[config.mk]
export PLATFORM = asap7
export DESIGN_NAME = hwpe_stream_rr_arbiter
export DESIGN_NICKNAME = d
export VERILOG_FILES = /design/src/rtl/hwpe_stream_rr_arbiter.sv
export SDC_FILE = /design/constraint.sdc
export NUM_CORES = 1
export LEC_CHECK = 0
export BUFFER_PORTS_ARGS = -buffer_cell BUFx2_ASAP7_75t_R
export CORE_ASPECT_RATIO = 1.1
export CORE_MARGIN = 3
export CORE_UTILIZATION = 45
export CORNER = BC
export DETAILED_ROUTE_END_ITERATION = 8
export HOLD_SLACK_MARGIN = 2.0
export PLACE_DENSITY = 0.86
export SLEW_MARGIN = 25
export SYNTH_ARGS = -nofsm -noshare
export SYNTH_HDL_FRONTEND = slang
export SYNTH_SLANG_ARGS = --single-unit
[constraint.sdc]
# times in ps, capacitances in fF
create_clock -name clk_i -period 372 [get_ports clk_i]
set_input_delay 111.6 -clock clk_i [delete_from_list [all_inputs] [get_ports clk_i]]
set_output_delay 111.6 -clock clk_i [all_outputs]
set_load 10 [all_outputs]
[src/rtl/hwpe_stream_rr_arbiter.sv]
// Round-robin burst arbiter merging NB_IN HWPE-Stream sources into one sink.
// Optional starvation counter enabled by defining HWPE_STREAM_RR_ARBITER_STARVE_CNT_EN.
module hwpe_stream_rr_arbiter #(
  parameter  int unsigned NB_IN      = 4,
  parameter  int unsigned DATA_WIDTH = 32,
  parameter  int unsigned BURST_LEN  = 4,
  localparam int unsigned ID_WIDTH   = $clog2(NB_IN),
  localparam int unsigned STRB_WIDTH = DATA_WIDTH / 8
) (
  input  logic                                  clk_i,
  input  logic                                  rst_i,
  input  logic                                  clear_i,
  input  logic                                  enable_i,
  input  logic [NB_IN-1:0]                      push_valid_i,
  input  logic [NB_IN-1:0][DATA_WIDTH-1:0]      push_data_i,
  input  logic [NB_IN-1:0][STRB_WIDTH-1:0]      push_strb_i,
  output logic [NB_IN-1:0]                      push_ready_o,
  output logic                                  pop_valid_o,
  output logic [DATA_WIDTH-1:0]                 pop_data_o,
  output logic [STRB_WIDTH-1:0]                 pop_strb_o,
  input  logic                                  pop_ready_i,
  output logic [ID_WIDTH-1:0]                   grant_o,
`ifdef HWPE_STREAM_RR_ARBITER_STARVE_CNT_EN
  output logic [15:0]                           starve_cnt_o,
`endif
  output logic                                  busy_o
);

  localparam int unsigned BEAT_W = $clog2(BURST_LEN + 1);

  typedef enum logic {
    IDLE  = 1'b0,
    GRANT = 1'b1
  } state_e;

  state_e              r_state;
  state_e              w_state_nxt;
  logic [ID_WIDTH-1:0] r_grant;
  logic [ID_WIDTH-1:0] r_rr_ptr;
  logic [BEAT_W-1:0]   r_beat;

  logic                w_sel_found;
  logic [ID_WIDTH-1:0] w_sel_idx;
  logic                w_handshake;
  logic                w_release;

  // (base + off) mod NB_IN for base, off < NB_IN; never yields an index >= NB_IN.
  function automatic logic [ID_WIDTH-1:0] wrap_add(input logic [ID_WIDTH-1:0] base,
                                                   input int unsigned off);
    int unsigned sum;
    sum = 32'(base) + off;
    if (sum >= NB_IN) sum = sum - NB_IN;
    return ID_WIDTH'(sum);
  endfunction

  // First valid requester scanning from the round-robin pointer.
  always_comb begin
    // NOTE: every combinational output gets a default first so no latch is inferred.
    w_sel_found = 1'b0;
    w_sel_idx   = '0;
    for (int unsigned k = 0; k < NB_IN; k++) begin
      if (!w_sel_found && push_valid_i[wrap_add(r_rr_ptr, k)]) begin
        w_sel_found = 1'b1;
        w_sel_idx   = wrap_add(r_rr_ptr, k);
      end
    end
  end

  assign w_handshake = (r_state == GRANT) && push_valid_i[r_grant] && pop_ready_i;
  assign w_release   = (r_state == GRANT) &&
                       (!push_valid_i[r_grant] ||
                        (w_handshake && (r_beat == BEAT_W'(BURST_LEN - 1))));

  // State register.
  always_ff @(posedge clk_i or posedge rst_i) begin
    // NOTE: sequential state uses non-blocking assignments so all flops update together.
    if (rst_i) r_state <= IDLE;
    else       r_state <= w_state_nxt;
  end

  // Next-state logic; clear overrides every transition.
  always_comb begin
    w_state_nxt = r_state;
    case (r_state)
      IDLE:    if (enable_i && w_sel_found) w_state_nxt = GRANT;
      GRANT:   if (w_release)               w_state_nxt = IDLE;
      default: w_state_nxt = IDLE;
    endcase
    if (clear_i) w_state_nxt = IDLE;
  end

  always_ff @(posedge clk_i or posedge rst_i) begin
    if (rst_i) begin
      r_grant  <= '0;
      r_rr_ptr <= '0;
      r_beat   <= '0;
    end else if (clear_i) begin
      r_grant  <= '0;
      r_rr_ptr <= '0;
      r_beat   <= '0;
    end else if (r_state == IDLE) begin
      if (enable_i && w_sel_found) begin
        r_grant <= w_sel_idx;
        r_beat  <= '0;
      end
    end else begin
      if (w_handshake) r_beat   <= r_beat + BEAT_W'(1);
      if (w_release)   r_rr_ptr <= wrap_add(r_grant, 1);
    end
  end

  // Outputs: combinational forwarding of the granted input while in GRANT.
  always_comb begin
    pop_valid_o  = 1'b0;
    pop_data_o   = '0;
    pop_strb_o   = '0;
    push_ready_o = '0;
    busy_o       = (r_state == GRANT);
    if (r_state == GRANT) begin
      pop_valid_o           = push_valid_i[r_grant];
      pop_data_o            = push_data_i[r_grant];
      pop_strb_o            = push_strb_i[r_grant];
      push_ready_o[r_grant] = pop_ready_i;
    end
  end

  assign grant_o = r_grant;

`ifdef HWPE_STREAM_RR_ARBITER_STARVE_CNT_EN
  logic [15:0] r_starve_cnt;
  logic        w_starve;

  // Some requester is waiting while another owns the sink, or nobody owns it.
  always_comb begin
    w_starve = (r_state == IDLE);
    for (int unsigned i = 0; i < NB_IN; i++) begin
      if (push_valid_i[i] && (ID_WIDTH'(i) != r_grant)) w_starve = 1'b1;
    end
  end

  always_ff @(posedge clk_i or posedge rst_i) begin
    if (rst_i)                                    r_starve_cnt <= '0;
    else if (clear_i)                             r_starve_cnt <= '0;
    else if (w_starve && (r_starve_cnt != 16'hFFFF)) r_starve_cnt <= r_starve_cnt + 16'd1;
  end

  assign starve_cnt_o = r_starve_cnt;
`endif

endmodule
==> results_tabular.tex, run 1 <==
\begin{tabular}{lr}
\hline
Metric & Value \\
\hline
\multicolumn{2}{l}{\textbf{Clock network}} \\
CTS clock-pin slew for the worst setup and hold paths & 12 ps \\
CTS root buf & BUFx2 \\
Hold-fix buffer count after cts & 0 \\
Number of levels the H-tree was split into & 1 \\
Latest clock arrival within the worst-skew pair & 28 ps \\
Number of buffers added for setup after CTS & 0 \\
Clock tree from TritonCTS & done \\
Post-cts gate resize count & 0 \\
Clk sink count & 8 \\
Clock buffers created by TritonCTS & 3 \\
Maximum buffer depth of the clock tree & 2 \\
\multicolumn{2}{l}{\textbf{Yosys}} \\
Share of the synthesized area in the top cell type & 21.7\% \\
Average cell area after synthesis & 0.0974 sq um \\
Unique masters post-synth & 24 \\
Most area-consuming cells after synthesis & AND2x2 (22\%), AO21x1 (22\%), OA211x2 (15\%) \\
Combined area of all synthesized cells & 31.0 sq um \\
Post-synthesis instance total & 318 \\
Sequential area share after synthesis & 9.79\% \\
Flip-flop and latch count after synthesis & 8 \\
Cell type with the largest total area after synthesis & AND2x2 \\
Yosys Warn Count & 1 \\
\multicolumn{2}{l}{\textbf{Worst setup path}} \\
Arrival time of data at the critical path endpoint & 252 ps \\
Kind of critical path & reg2out \\
Crit path max-delay cell type & DFFASRHQNx1 \\
Buffers and inverters on the worst path & 2 \\
Cell-by-cell trace of the critical path & BUFx3, AND2x2, AO21x1, OR2x2, OA211x2, BUFx2 \\
Max stage delay on crit path & 48 ps \\
Kind of cell with the highest combined delay on the critical path & buffers and inverters \\
Kind of launch point of the worst setup path & register \\
CP Capture Type & output port \\
Req. time, crit path & 260 ps \\
Worst Path Max Fanout & 58 \\
R2R setup slack & 163 ps \\
\multicolumn{2}{l}{\textbf{Timing}} \\
Slew headroom & 65.4\% \\
Final setup fails & 0 \\
Final hold violation count & 0 \\
Unrepaired setup endpoints after global routing & no \\
Period utilisation layout & 97.8\% \\
Min cycle time layout & 364 ps \\
Final worst clock skew & 1.72 ps \\
Maximum clock frequency & 2750 MHz \\
Transition time at the pin with the least slew margin & 111 ps \\
Final critical-path setup slack & 8.27 ps \\
Max-slew violation count & 0 \\
Final setup TNS & 0 ps \\
\multicolumn{2}{l}{\textbf{Layout}} \\
Most frequent standard cell in the layout excluding fill and tap cells & BUFx2 \\
Post-layout net count & 659 \\
Share of post-route cells with drive strength above 1 & 72.4\% \\
Layout Area Growth over Synthesis & 49.6\% \\
Area used by multi-input combinational logic & 25.0 sq um \\
Highest-count cells in the layout ignoring fill and taps & BUFx2 (199), AO21x1 (77), AND2x2 (77) \\
Filler instances & 390 \\
Seq. cell area & 3.03 sq um \\
Finished layout cell area & 46.4 sq um \\
ANT cells & 0 \\
\multicolumn{2}{l}{\textbf{Global routing}} \\
Vias in the first global route & 3475 \\
Aggregate global-route resource usage & 7.93\% \\
Wire length of the first global-routing pass & 2020 um \\
Global-route layer with the greatest usage & M2 \\
Maximum number of pins on one net before global-route repair & 59 \\
Global-route M3 utilization & 12.7\% \\
Global-route track usage on M2 & 13.9\% \\
Overflow left after global routing & 0 \\
Global Route M4 Usage & 5.39\% \\
\multicolumn{2}{l}{\textbf{Placement}} \\
Placer congestion estimate & 0.535 \\
Placed inst area & 46.1 sq um \\
Pre-CTS WS & 41.8 ps \\
Count of buffers inserted at the top-level ports & 196 \\
Placed wire-length estimate after detailed placement & 1250 um \\
\multicolumn{2}{l}{\textbf{Die}} \\
Die Outline Area & 205 sq um \\
DIE HEIGHT & 14.7 um \\
Area inside the core boundary & 66.0 sq um \\
Effective utilization at floorplan & 47.0\% \\
Horizontal extent of the die & 13.9 um \\
I/O pin count & 197 \\
Cell Rows & 31 \\
\multicolumn{2}{l}{\textbf{Power and ir drop}} \\
Sequential fraction of design power & 9.0\% \\
Switching power & 0.137 mW \\
Share of total power consumed by net switching & 47.4\% \\
Power density cells & 6240 mW/mm\^{}2 \\
Static leakage & 32.2 nW \\
Internal power of the cells & 0.152 mW \\
Fraction of power consumed by combinational cells & 83.3\% \\
IR Drop Worst-Case VDD & 1240 uV \\
Power share of the clock group & 7.7\% \\
\multicolumn{2}{l}{\textbf{Status}} \\
Outcome & finished, final reports clean \\
\multicolumn{2}{l}{\textbf{Routing}} \\
Detailed router's first-iteration violation count & 137 \\
Final Routed Wirelength & 1440 um \\
Average vias per placed instance & 6.66 \\
Drt first pass iters & 4 \\
Via total after detailed routing & 3771 \\
Antenna Nets Post-Route & 0 \\
Number of design rule violations left after detail routing & 0 \\
Wire length per cell after detailed routing & 2.55 um \\
\multicolumn{2}{l}{\textbf{Worst hold path}} \\
Path category of the worst min-delay check & reg2reg \\
\multicolumn{2}{l}{\textbf{Run}} \\
Max-cap violations & 0 \\
\hline
\end{tabular}
[cell type report]
cell class	instances	area share [%]
sequential	8	6.54
tie	8	0.755
inverter	15	1.45
tap	62	3.90
multi-input combinational	265	54.0
timing repair buffer	205	32.9
clock buffer	3	0.472
[Yosys cell counts]
master	count
OA211x2	40
BUFx2	26
NAND3x1	1
TIEHIx1	1
AOI211x1	1
OA31x2	1
DFFASRHQNx1	8
XNOR2x2	1
AO221x1	2
AO22x1	1
BUFx6f	1
OR2x2	37
NAND2x1	8
AOI21x1	1
OR3x1	2
OR4x1	3
OAI21x1	1
AO32x1	2
AO21x1	77
BUFx3	2
INVx1	15
NOR2x1	2
AND3x1	8
AND2x2	77
[sequential cells by signal, summed over array words and instances (netlist names)]
register	cells
r_rr_ptr	2
busy_o	1
r_beat	3
grant_o	2
[per-stage QoR]
step                power (mW)  hold slack (ps)  std cells  utilization (%)
global placement         0.266             51.1        563             69.9
detailed placement       0.268             53.6        563             69.9
CTS                      0.290             53.8        566             70.3
global route             0.300             55.1        566             70.3
floorplan                0.207             49.5        325                -
finish                   0.289             54.1        566             70.3
[power groups by stage]
stage	sequential, mW	combinational, mW	clock, mW
after detailed placement	0.0265	0.242	0
after floorplan	0.0254	0.182	0
after global routing	0.0263	0.250	0.0238
final	0.0261	0.241	0.0222
after CTS	0.0261	0.242	0.0224
after global placement	0.0264	0.240	0
[worst paths after layout]
kind,start,end,cells after the start
worst max-delay path,grant_o[0],pop_data_o[30],6
worst min-delay path,r_beat[1],r_beat[1],2
worst max register to register,grant_o[1],r_beat[2],4
worst min register to register,r_beat[1],r_beat[1],2
max in group asynchronous,rst_i,r_rr_ptr[1],2
min in group asynchronous,rst_i,busy_o,2
[worst reg2reg max path, stage delays in order (launching register included)]
cell,delay [ps]
DFFASRHQNx1,70
OA211x2,51
OR4x1,34
OR3x1,25
AO32x1,25
[layer usage]
| metal | wire (um) | up-vias |
|---|---|---|
| M3 | 532 | 323 |
| M5 | 264 | 3 |
| M7 | 0 | - |
| M4 | 248 | 135 |
| M1 | - | 1467 |
| M6 | 0 | 0 |
| M2 | 398 | 1843 |
[cells by family after synthesis]
| kind of cell | share of synthesized area [%] |
|---|---|
| and+or+nand+nor | 39.3 |
| AOI/OAI and AO/OA | 40.9 |
| buffers and inverters | 9.27 |
| DFF | 9.79 |
| xor gates and xnor gates | 0.518 |
| other | 0.141 |
No activity file was read; power rests on OpenSTA's default activity.
==> run 2: changes to the inputs <==
==> constraint.sdc (replaced) <==
# times in ps, capacitances in fF
create_clock -name clk_i -period 372 [get_ports clk_i]
set_input_delay 0 -clock clk_i [delete_from_list [all_inputs] [get_ports clk_i]]
set_output_delay 0 -clock clk_i [all_outputs]
set_load 10 [all_outputs]
==> results_tabular.tex, run 2 (synthesis gave the netlist of run 1 again) <==
\begin{tabular}{lr}
\hline
Metric & Value \\
\hline
\multicolumn{2}{l}{\textbf{Worst setup path}} \\
Cell-by-cell trace of the critical path & BUFx3, AND2x2, AO21x1, OR2x2, OA211x2, BUFx2 (unchanged) \\
Kind of launch point of the worst setup path & register (unchanged) \\
R2R setup slack & 133 ps (was 163 ps) \\
Kind of critical path & reg2out (unchanged) \\
Arrival time of data at the critical path endpoint & 269 ps (was 252 ps) \\
Crit. path cell count & 6 (unchanged) \\
Crit Reg-Reg Endpoint & r\_beat[2] (unchanged) \\
Capture point of the worst path & pop\_data\_o[8] (was pop\_data\_o[30]) \\
Launch point of the worst path & grant\_o[0] (unchanged) \\
Max stage delay on crit path & 54 ps (was 48 ps) \\
Buffers and inverters on the worst path & 2 (unchanged) \\
Logic depth of the worst register-to-register path & 6 (was 4) \\
Req. time, crit path & 372 ps (was 260 ps) \\
Crit path max-delay cell type & BUFx3 (was DFFASRHQNx1) \\
Worst Path Max Fanout & 81 (was 58) \\
Kind of cell with the highest combined delay on the critical path & buffers and inverters (unchanged) \\
Worst flop-to-flop path startpoint & grant\_o[0] (was grant\_o[1]) \\
CP Capture Type & output port (unchanged) \\
\multicolumn{2}{l}{\textbf{Die}} \\
DIE HEIGHT & 14.7 um (unchanged) \\
I/O pin count & 197 (unchanged) \\
Die Outline Area & 205 sq um (unchanged) \\
Effective utilization at floorplan & 47.0\% (unchanged) \\
Area inside the core boundary & 66.0 sq um (unchanged) \\
Cell Rows & 31 (unchanged) \\
Horizontal extent of the die & 13.9 um (unchanged) \\
\multicolumn{2}{l}{\textbf{Timing}} \\
Final worst clock skew & 1.55 ps (was 1.72 ps) \\
Final setup fails & 0 (unchanged) \\
Min cycle time layout & 269 ps (was 364 ps) \\
Final hold violation count & 0 (unchanged) \\
Maximum clock frequency & 3720 MHz (was 2750 MHz) \\
Slew headroom & 37.7\% (was 65.4\%) \\
Unrepaired setup endpoints after global routing & no (unchanged) \\
Max-slew violation count & 0 (unchanged) \\
Final setup TNS & 0 ps (unchanged) \\
Transition time at the pin with the least slew margin & 200 ps (was 111 ps) \\
Period utilisation layout & 72.4\% (was 97.8\%) \\
\multicolumn{2}{l}{\textbf{Run}} \\
Max-cap violations & 0 (unchanged) \\
\multicolumn{2}{l}{\textbf{Power and ir drop}} \\
Power density cells & 6260 mW/mm\^{}2 (was 6240 mW/mm\^{}2) \\
Total power draw & 0.288 mW (was 0.289 mW) \\
Static leakage & 31.7 nW (was 32.2 nW) \\
Share of total power consumed by net switching & 47.2\% (was 47.4\%) \\
IR Drop Worst-Case VDD & 1700 uV (was 1240 uV) \\
Internal power of the cells & 0.152 mW (about the same) \\
Fraction of power consumed by combinational cells & 83.1\% (was 83.3\%) \\
Switching power & 0.136 mW (was 0.137 mW) \\
Power share of the clock group & 7.7\% (about the same) \\
Sequential fraction of design power & 9.2\% (was 9.0\%) \\
\multicolumn{2}{l}{\textbf{Clock network}} \\
Clock buffers created by TritonCTS & 3 (unchanged) \\
CTS clock-pin slew for the worst setup and hold paths & 11 ps (was 12 ps) \\
Clk sink count & 8 (unchanged) \\
Number of buffers added for setup after CTS & 0 (unchanged) \\
Latest clock arrival within the worst-skew pair & 28 ps (about the same) \\
Post-cts gate resize count & 0 (unchanged) \\
Maximum buffer depth of the clock tree & 2 (unchanged) \\
CTS root buf & BUFx2 (unchanged) \\
Number of levels the H-tree was split into & 1 (unchanged) \\
Clock tree from TritonCTS & done (unchanged) \\
Hold-fix buffer count after cts & 6 (was 0) \\
\multicolumn{2}{l}{\textbf{Routing}} \\
Number of design rule violations left after detail routing & 0 (unchanged) \\
Wire length per cell after detailed routing & 2.52 um (was 2.55 um) \\
Via total after detailed routing & 3720 (was 3771) \\
Antenna Nets Post-Route & 0 (unchanged) \\
Drt first pass iters & 3 (was 4) \\
Average vias per placed instance & 6.57 (was 6.66) \\
Final Routed Wirelength & 1430 um (was 1440 um) \\
Detailed router's first-iteration violation count & 107 (was 137) \\
\multicolumn{2}{l}{\textbf{Placement}} \\
Placer congestion estimate & 0.535 (about the same) \\
Placed wire-length estimate after detailed placement & 1200 um (was 1250 um) \\
Count of buffers inserted at the top-level ports & 196 (unchanged) \\
\multicolumn{2}{l}{\textbf{Layout}} \\
Top register by number of flip-flops & r\_beat (unchanged) \\
Most frequent standard cell in the layout excluding fill and tap cells & BUFx2 (unchanged) \\
Share of post-route cells with drive strength above 1 & 72.4\% (unchanged) \\
Largest register FFs & 3 (unchanged) \\
Layout Area Growth over Synthesis & 48.8\% (was 49.6\%) \\
Filler instances & 386 (was 390) \\
Highest-count cells in the layout ignoring fill and taps & BUFx2 (205), AO21x1 (77), AND2x2 (77) (was BUFx2 (199), AO21x1 (77), AND2x2 (77)) \\
ANT cells & 0 (unchanged) \\
Post-layout net count & 659 (unchanged) \\
\multicolumn{2}{l}{\textbf{Global routing}} \\
Overflow left after global routing & 0 (unchanged) \\
Maximum number of pins on one net before global-route repair & 82 (was 59) \\
Aggregate global-route resource usage & 7.76\% (was 7.93\%) \\
Vias in the first global route & 3459 (was 3475) \\
Wire length of the first global-routing pass & 1970 um (was 2020 um) \\
\multicolumn{2}{l}{\textbf{Worst hold path}} \\
Critical hold path startpoint & clear\_i (was r\_beat[1]) \\
Path category of the worst min-delay check & in2reg (was reg2reg) \\
\multicolumn{2}{l}{\textbf{Status}} \\
Outcome & finished, final reports clean (unchanged) \\
\hline
\end{tabular}
[run 2: cell types whose count changed in the layout (fill, tap and decap cells not counted)]
cell,before,now
BUFx2,199,205
BUFx6f,3,0
BUFx3,6,3
[run 2: per-layer routing]
layer,up-vias,GRT usage (%),routed length [um]
M4,136,5.97,279
M6,0,0,0
M1,1467,-,-
M3,353,12.4,517
M5,0,7.98,274
M2,1764,12.8,355
M7,-,0,0
[run 2: worst register-to-register path: stages, from the launching register on]
cell and delay [ps]:
DFFASRHQNx1 45, BUFx3 60, NAND2x1 15, OA211x2 33, OR4x1 34, OR3x1 25
AO32x1 23
[run 2: worst min-delay path by stage]
| stage | cells past startpoint | endpoint | slack, ps |
|---|---|---|---|
| final | 4 | busy_o | 4 |
| after global routing | 4 | busy_o | 3 |
| after CTS | 4 | busy_o | 3 |
| after detailed placement | 2 | grant_o[1] | 10 |
| after global placement | 2 | busy_o | 9 |
| after floorplan | 1 | grant_o[1] | -6 |
[run 2: area by class of cell]
| cell class | instances | area (sq um) | share of cell area [%] |
|---|---|---|---|
| sequential | 8 | 3.03 | 6.58 |
| inverter | 15 | 0.671 | 1.45 |
| tie | 8 | 0.350 | 0.759 |
| timing repair buffer | 205 | 15.0 | 32.5 |
| tap | 62 | 1.81 | 3.92 |
| clock buffer | 3 | 0.219 | 0.474 |
| multi-input combinational | 265 | 25.0 | 54.3 |
[run 2: power by group through the flow]
stage	Combinational, mW	Sequential [mW]	Clock (mW)
after floorplan	0.182	0.0254	0
after global placement	0.237	0.0269	0
after detailed placement	0.239	0.0270	0
after CTS	0.240	0.0266	0.0221
after global routing	0.249	0.0268	0.0233
final	0.240	0.0266	0.0222
[run 2: stage by stage]
stage / hold slack [ps] / area (sq um) / setup WS (ps) / cells / utilization (%)
floorplan: -5.97 / 31.3 / 182 / 325 / -
global placement: 9.40 / 45.4 / 135 / 557 / 68.9
detailed placement: 9.63 / 45.4 / 133 / 557 / 68.9
CTS: 3.17 / 46.1 / 114 / 566 / 69.9
global route: 2.78 / 46.1 / 96.7 / 566 / 69.9
finish: 3.56 / 46.1 / 103 / 566 / 69.9
==> run 3: changes to the inputs <==
- CORE_UTILIZATION: 45 -> 38
- PLACE_DENSITY: 0.86 -> 0.78
- clock period: 372 -> 220 ps (I/O delays scaled with it)
==> results_tabular.tex, run 3 (synthesis gave the netlist of run 1 again) <==
\begin{tabular}{lr}
\hline
Metric & Value \\
\hline
\multicolumn{2}{l}{\textbf{Status}} \\
Outcome & finished, final reports clean (unchanged) \\
\multicolumn{2}{l}{\textbf{Routing}} \\
Detailed router's first-iteration violation count & 94 (was 107) \\
Via total after detailed routing & 3830 (was 3720) \\
Wire length per cell after detailed routing & 2.49 um (was 2.52 um) \\
Number of design rule violations left after detail routing & 0 (unchanged) \\
Final Routed Wirelength & 1450 um (was 1430 um) \\
Average vias per placed instance & 6.59 (was 6.57) \\
Drt first pass iters & 4 (was 3) \\
Antenna Nets Post-Route & 0 (unchanged) \\
\multicolumn{2}{l}{\textbf{Clock network}} \\
Number of levels the H-tree was split into & 1 (unchanged) \\
Clk sink count & 8 (unchanged) \\
Maximum buffer depth of the clock tree & 2 (unchanged) \\
Clock buffers created by TritonCTS & 3 (unchanged) \\
Latest clock arrival within the worst-skew pair & 28 ps (about the same) \\
CTS root buf & BUFx2 (unchanged) \\
CTS clock-pin slew for the worst setup and hold paths & 11 ps (about the same) \\
Clock tree from TritonCTS & done (unchanged) \\
\multicolumn{2}{l}{\textbf{Worst setup path}} \\
Worst Path Max Fanout & 16 (was 81) \\
Kind of critical path & reg2out (unchanged) \\
Worst flop-to-flop path startpoint & grant\_o[0] (unchanged) \\
Req. time, crit path & 220 ps (was 372 ps) \\
Kind of launch point of the worst setup path & register (unchanged) \\
CP Capture Type & output port (unchanged) \\
Logic depth of the worst register-to-register path & 6 (unchanged) \\
R2R setup slack & 34 ps (was 133 ps) \\
Crit Reg-Reg Endpoint & r\_beat[2] (unchanged) \\
Arrival time of data at the critical path endpoint & 214 ps (was 269 ps) \\
\multicolumn{2}{l}{\textbf{Power and ir drop}} \\
Power density cells & 10500 mW/mm\^{}2 (was 6260 mW/mm\^{}2) \\
Static leakage & 33.9 nW (was 31.7 nW) \\
Total power draw & 0.502 mW (was 0.288 mW) \\
IR Drop Worst-Case VDD & 2340 uV (was 1700 uV) \\
\multicolumn{2}{l}{\textbf{Die}} \\
Die Outline Area & 226 sq um (was 205 sq um) \\
Effective utilization at floorplan & 39.6\% (was 47.0\%) \\
Horizontal extent of the die & 14.6 um (was 13.9 um) \\
I/O pin count & 197 (unchanged) \\
Area inside the core boundary & 78.3 sq um (was 66.0 sq um) \\
Cell Rows & 34 (was 31) \\
DIE HEIGHT & 15.5 um (was 14.7 um) \\
\multicolumn{2}{l}{\textbf{Timing}} \\
Maximum clock frequency & 4680 MHz \\
Final worst clock skew & 1.58 ps (was 1.55 ps) \\
Final setup fails & 0 (unchanged) \\
Transition time at the pin with the least slew margin & 76.9 ps (was 200 ps) \\
Final hold violation count & 0 (unchanged) \\
Unrepaired setup endpoints after global routing & no (unchanged) \\
Max-slew violation count & 0 (unchanged) \\
Period utilisation layout & 97.2\% \\
Slew headroom & 76.0\% (was 37.7\%) \\
Min cycle time layout & 214 ps \\
Final setup TNS & 0 ps (unchanged) \\
\multicolumn{2}{l}{\textbf{Placement}} \\
Placer congestion estimate & 0.549 (was 0.535) \\
Placed inst area & 46.7 sq um (was 45.4 sq um) \\
Placed wire-length estimate after detailed placement & 1260 um (was 1200 um) \\
Count of buffers inserted at the top-level ports & 196 (unchanged) \\
Count of placed standard cells including taps & 573 (was 557) \\
\multicolumn{2}{l}{\textbf{Worst hold path}} \\
Cell depth of the worst min-delay path & 4 (unchanged) \\
Path category of the worst min-delay check & in2reg (unchanged) \\
Worst hold endpoint & grant\_o[1] (was busy\_o) \\
Critical hold path startpoint & clear\_i (unchanged) \\
\multicolumn{2}{l}{\textbf{Layout}} \\
Number of standard cells in the layout, taps in and fillers out & 581 (was 566) \\
Post-layout net count & 668 (was 659) \\
Layout Area Growth over Synthesis & 54.4\% (was 48.8\%) \\
Seq. cell area & 3.03 sq um (unchanged) \\
Largest register FFs & 3 (unchanged) \\
Highest-count cells in the layout ignoring fill and taps & BUFx2 (169), AO21x1 (77), AND2x2 (77) (was BUFx2 (205), AO21x1 (77), AND2x2 (77)) \\
Top register by number of flip-flops & r\_beat (unchanged) \\
Filler instances & 489 (was 386) \\
Finished layout cell area & 47.8 sq um (was 46.1 sq um) \\
Share of post-route cells with drive strength above 1 & 72.9\% (was 72.4\%) \\
Most frequent standard cell in the layout excluding fill and tap cells & BUFx2 (unchanged) \\
Area used by multi-input combinational logic & 25.0 sq um (unchanged) \\
ANT cells & 0 (unchanged) \\
\multicolumn{2}{l}{\textbf{Global routing}} \\
Vias in the first global route & 3477 (was 3459) \\
Aggregate global-route resource usage & 7.13\% (was 7.76\%) \\
Overflow left after global routing & 0 (unchanged) \\
Maximum number of pins on one net before global-route repair & 40 (was 82) \\
Wire length of the first global-routing pass & 2000 um (was 1970 um) \\
\multicolumn{2}{l}{\textbf{Run}} \\
Max-cap violations & 0 (unchanged) \\
\hline
\end{tabular}
## run 3: changes by cell type in the layout (fill, tap and decap cells not counted)
cell and change:
BUFx2 -36, BUFx4f +2, BUFx3 +40, BUFx6f +3
## run 3: timing repair
action | CTS | global route
endpoints found under the hold margin | 11 | 0
hold buffers | 5 | 0
setup buffers | 0 | 0
endpoints found under the setup margin | 0 | 35
resized for setup | 0 | 37
## run 3: metal layers
metal  routed length (um)  track usage [%]  vias up
M5                    273             7.93        0
M2                    397             11.8     1887
M4                    221             4.64      143
M7                      0                0        -
M1                      -                -     1485
M3                    554             11.6      315
M6                      0                0        0
## run 3: metrics by stage
stage	hold slack (ps)	setup slack, ps	utilization [%]
3_3_place_gp	9.42	35.6	59.6
3_5_place_dp	9.78	34.8	59.6
6_report	3.38	6.26	61.1
4_1_cts	2.93	3.25	60.3
2_1_floorplan	-5.97	29.6	-
5_1_grt	5.17	0.240	61.1
## run 3: power breakdown
part,switching [mW],internal [mW],total [mW]
Sequential,0.00391,0.0386,0.0425
Combinational,0.210,0.213,0.423
Clock,0.0178,0.0182,0.0360
Total,0.232,0.269,0.502
## run 3: how the worst max path moves through the flow
stage	from	endpoint	slack [ps]	depth (start not counted)
floorplan	grant_o[0]	pop_data_o[11]	30	7
global placement	grant_o[0]	pop_data_o[16]	36	7
detailed placement	grant_o[0]	pop_data_o[14]	35	7
CTS	grant_o[0]	pop_data_o[13]	3	7
global route	grant_o[0]	pop_data_o[6]	0.2	7
finish	grant_o[0]	pop_data_o[6]	6	7
## run 3: layout make-up
cell class                 instances  area share [%]
clock buffer                       3           0.457
inverter                          15            1.40
multi-input combinational        265            52.3
sequential                         8            6.34
tap                               68            4.15
tie                                8           0.732
timing repair buffer             214            34.6
## run 3: critical path: stages, from the launching register on
cell	delay (ps)
DFFASRHQNx1	42
BUFx6f	19
BUFx3	22
AND2x2	20
AO21x1	15
OR2x2	15
OA211x2	25
BUFx2	25
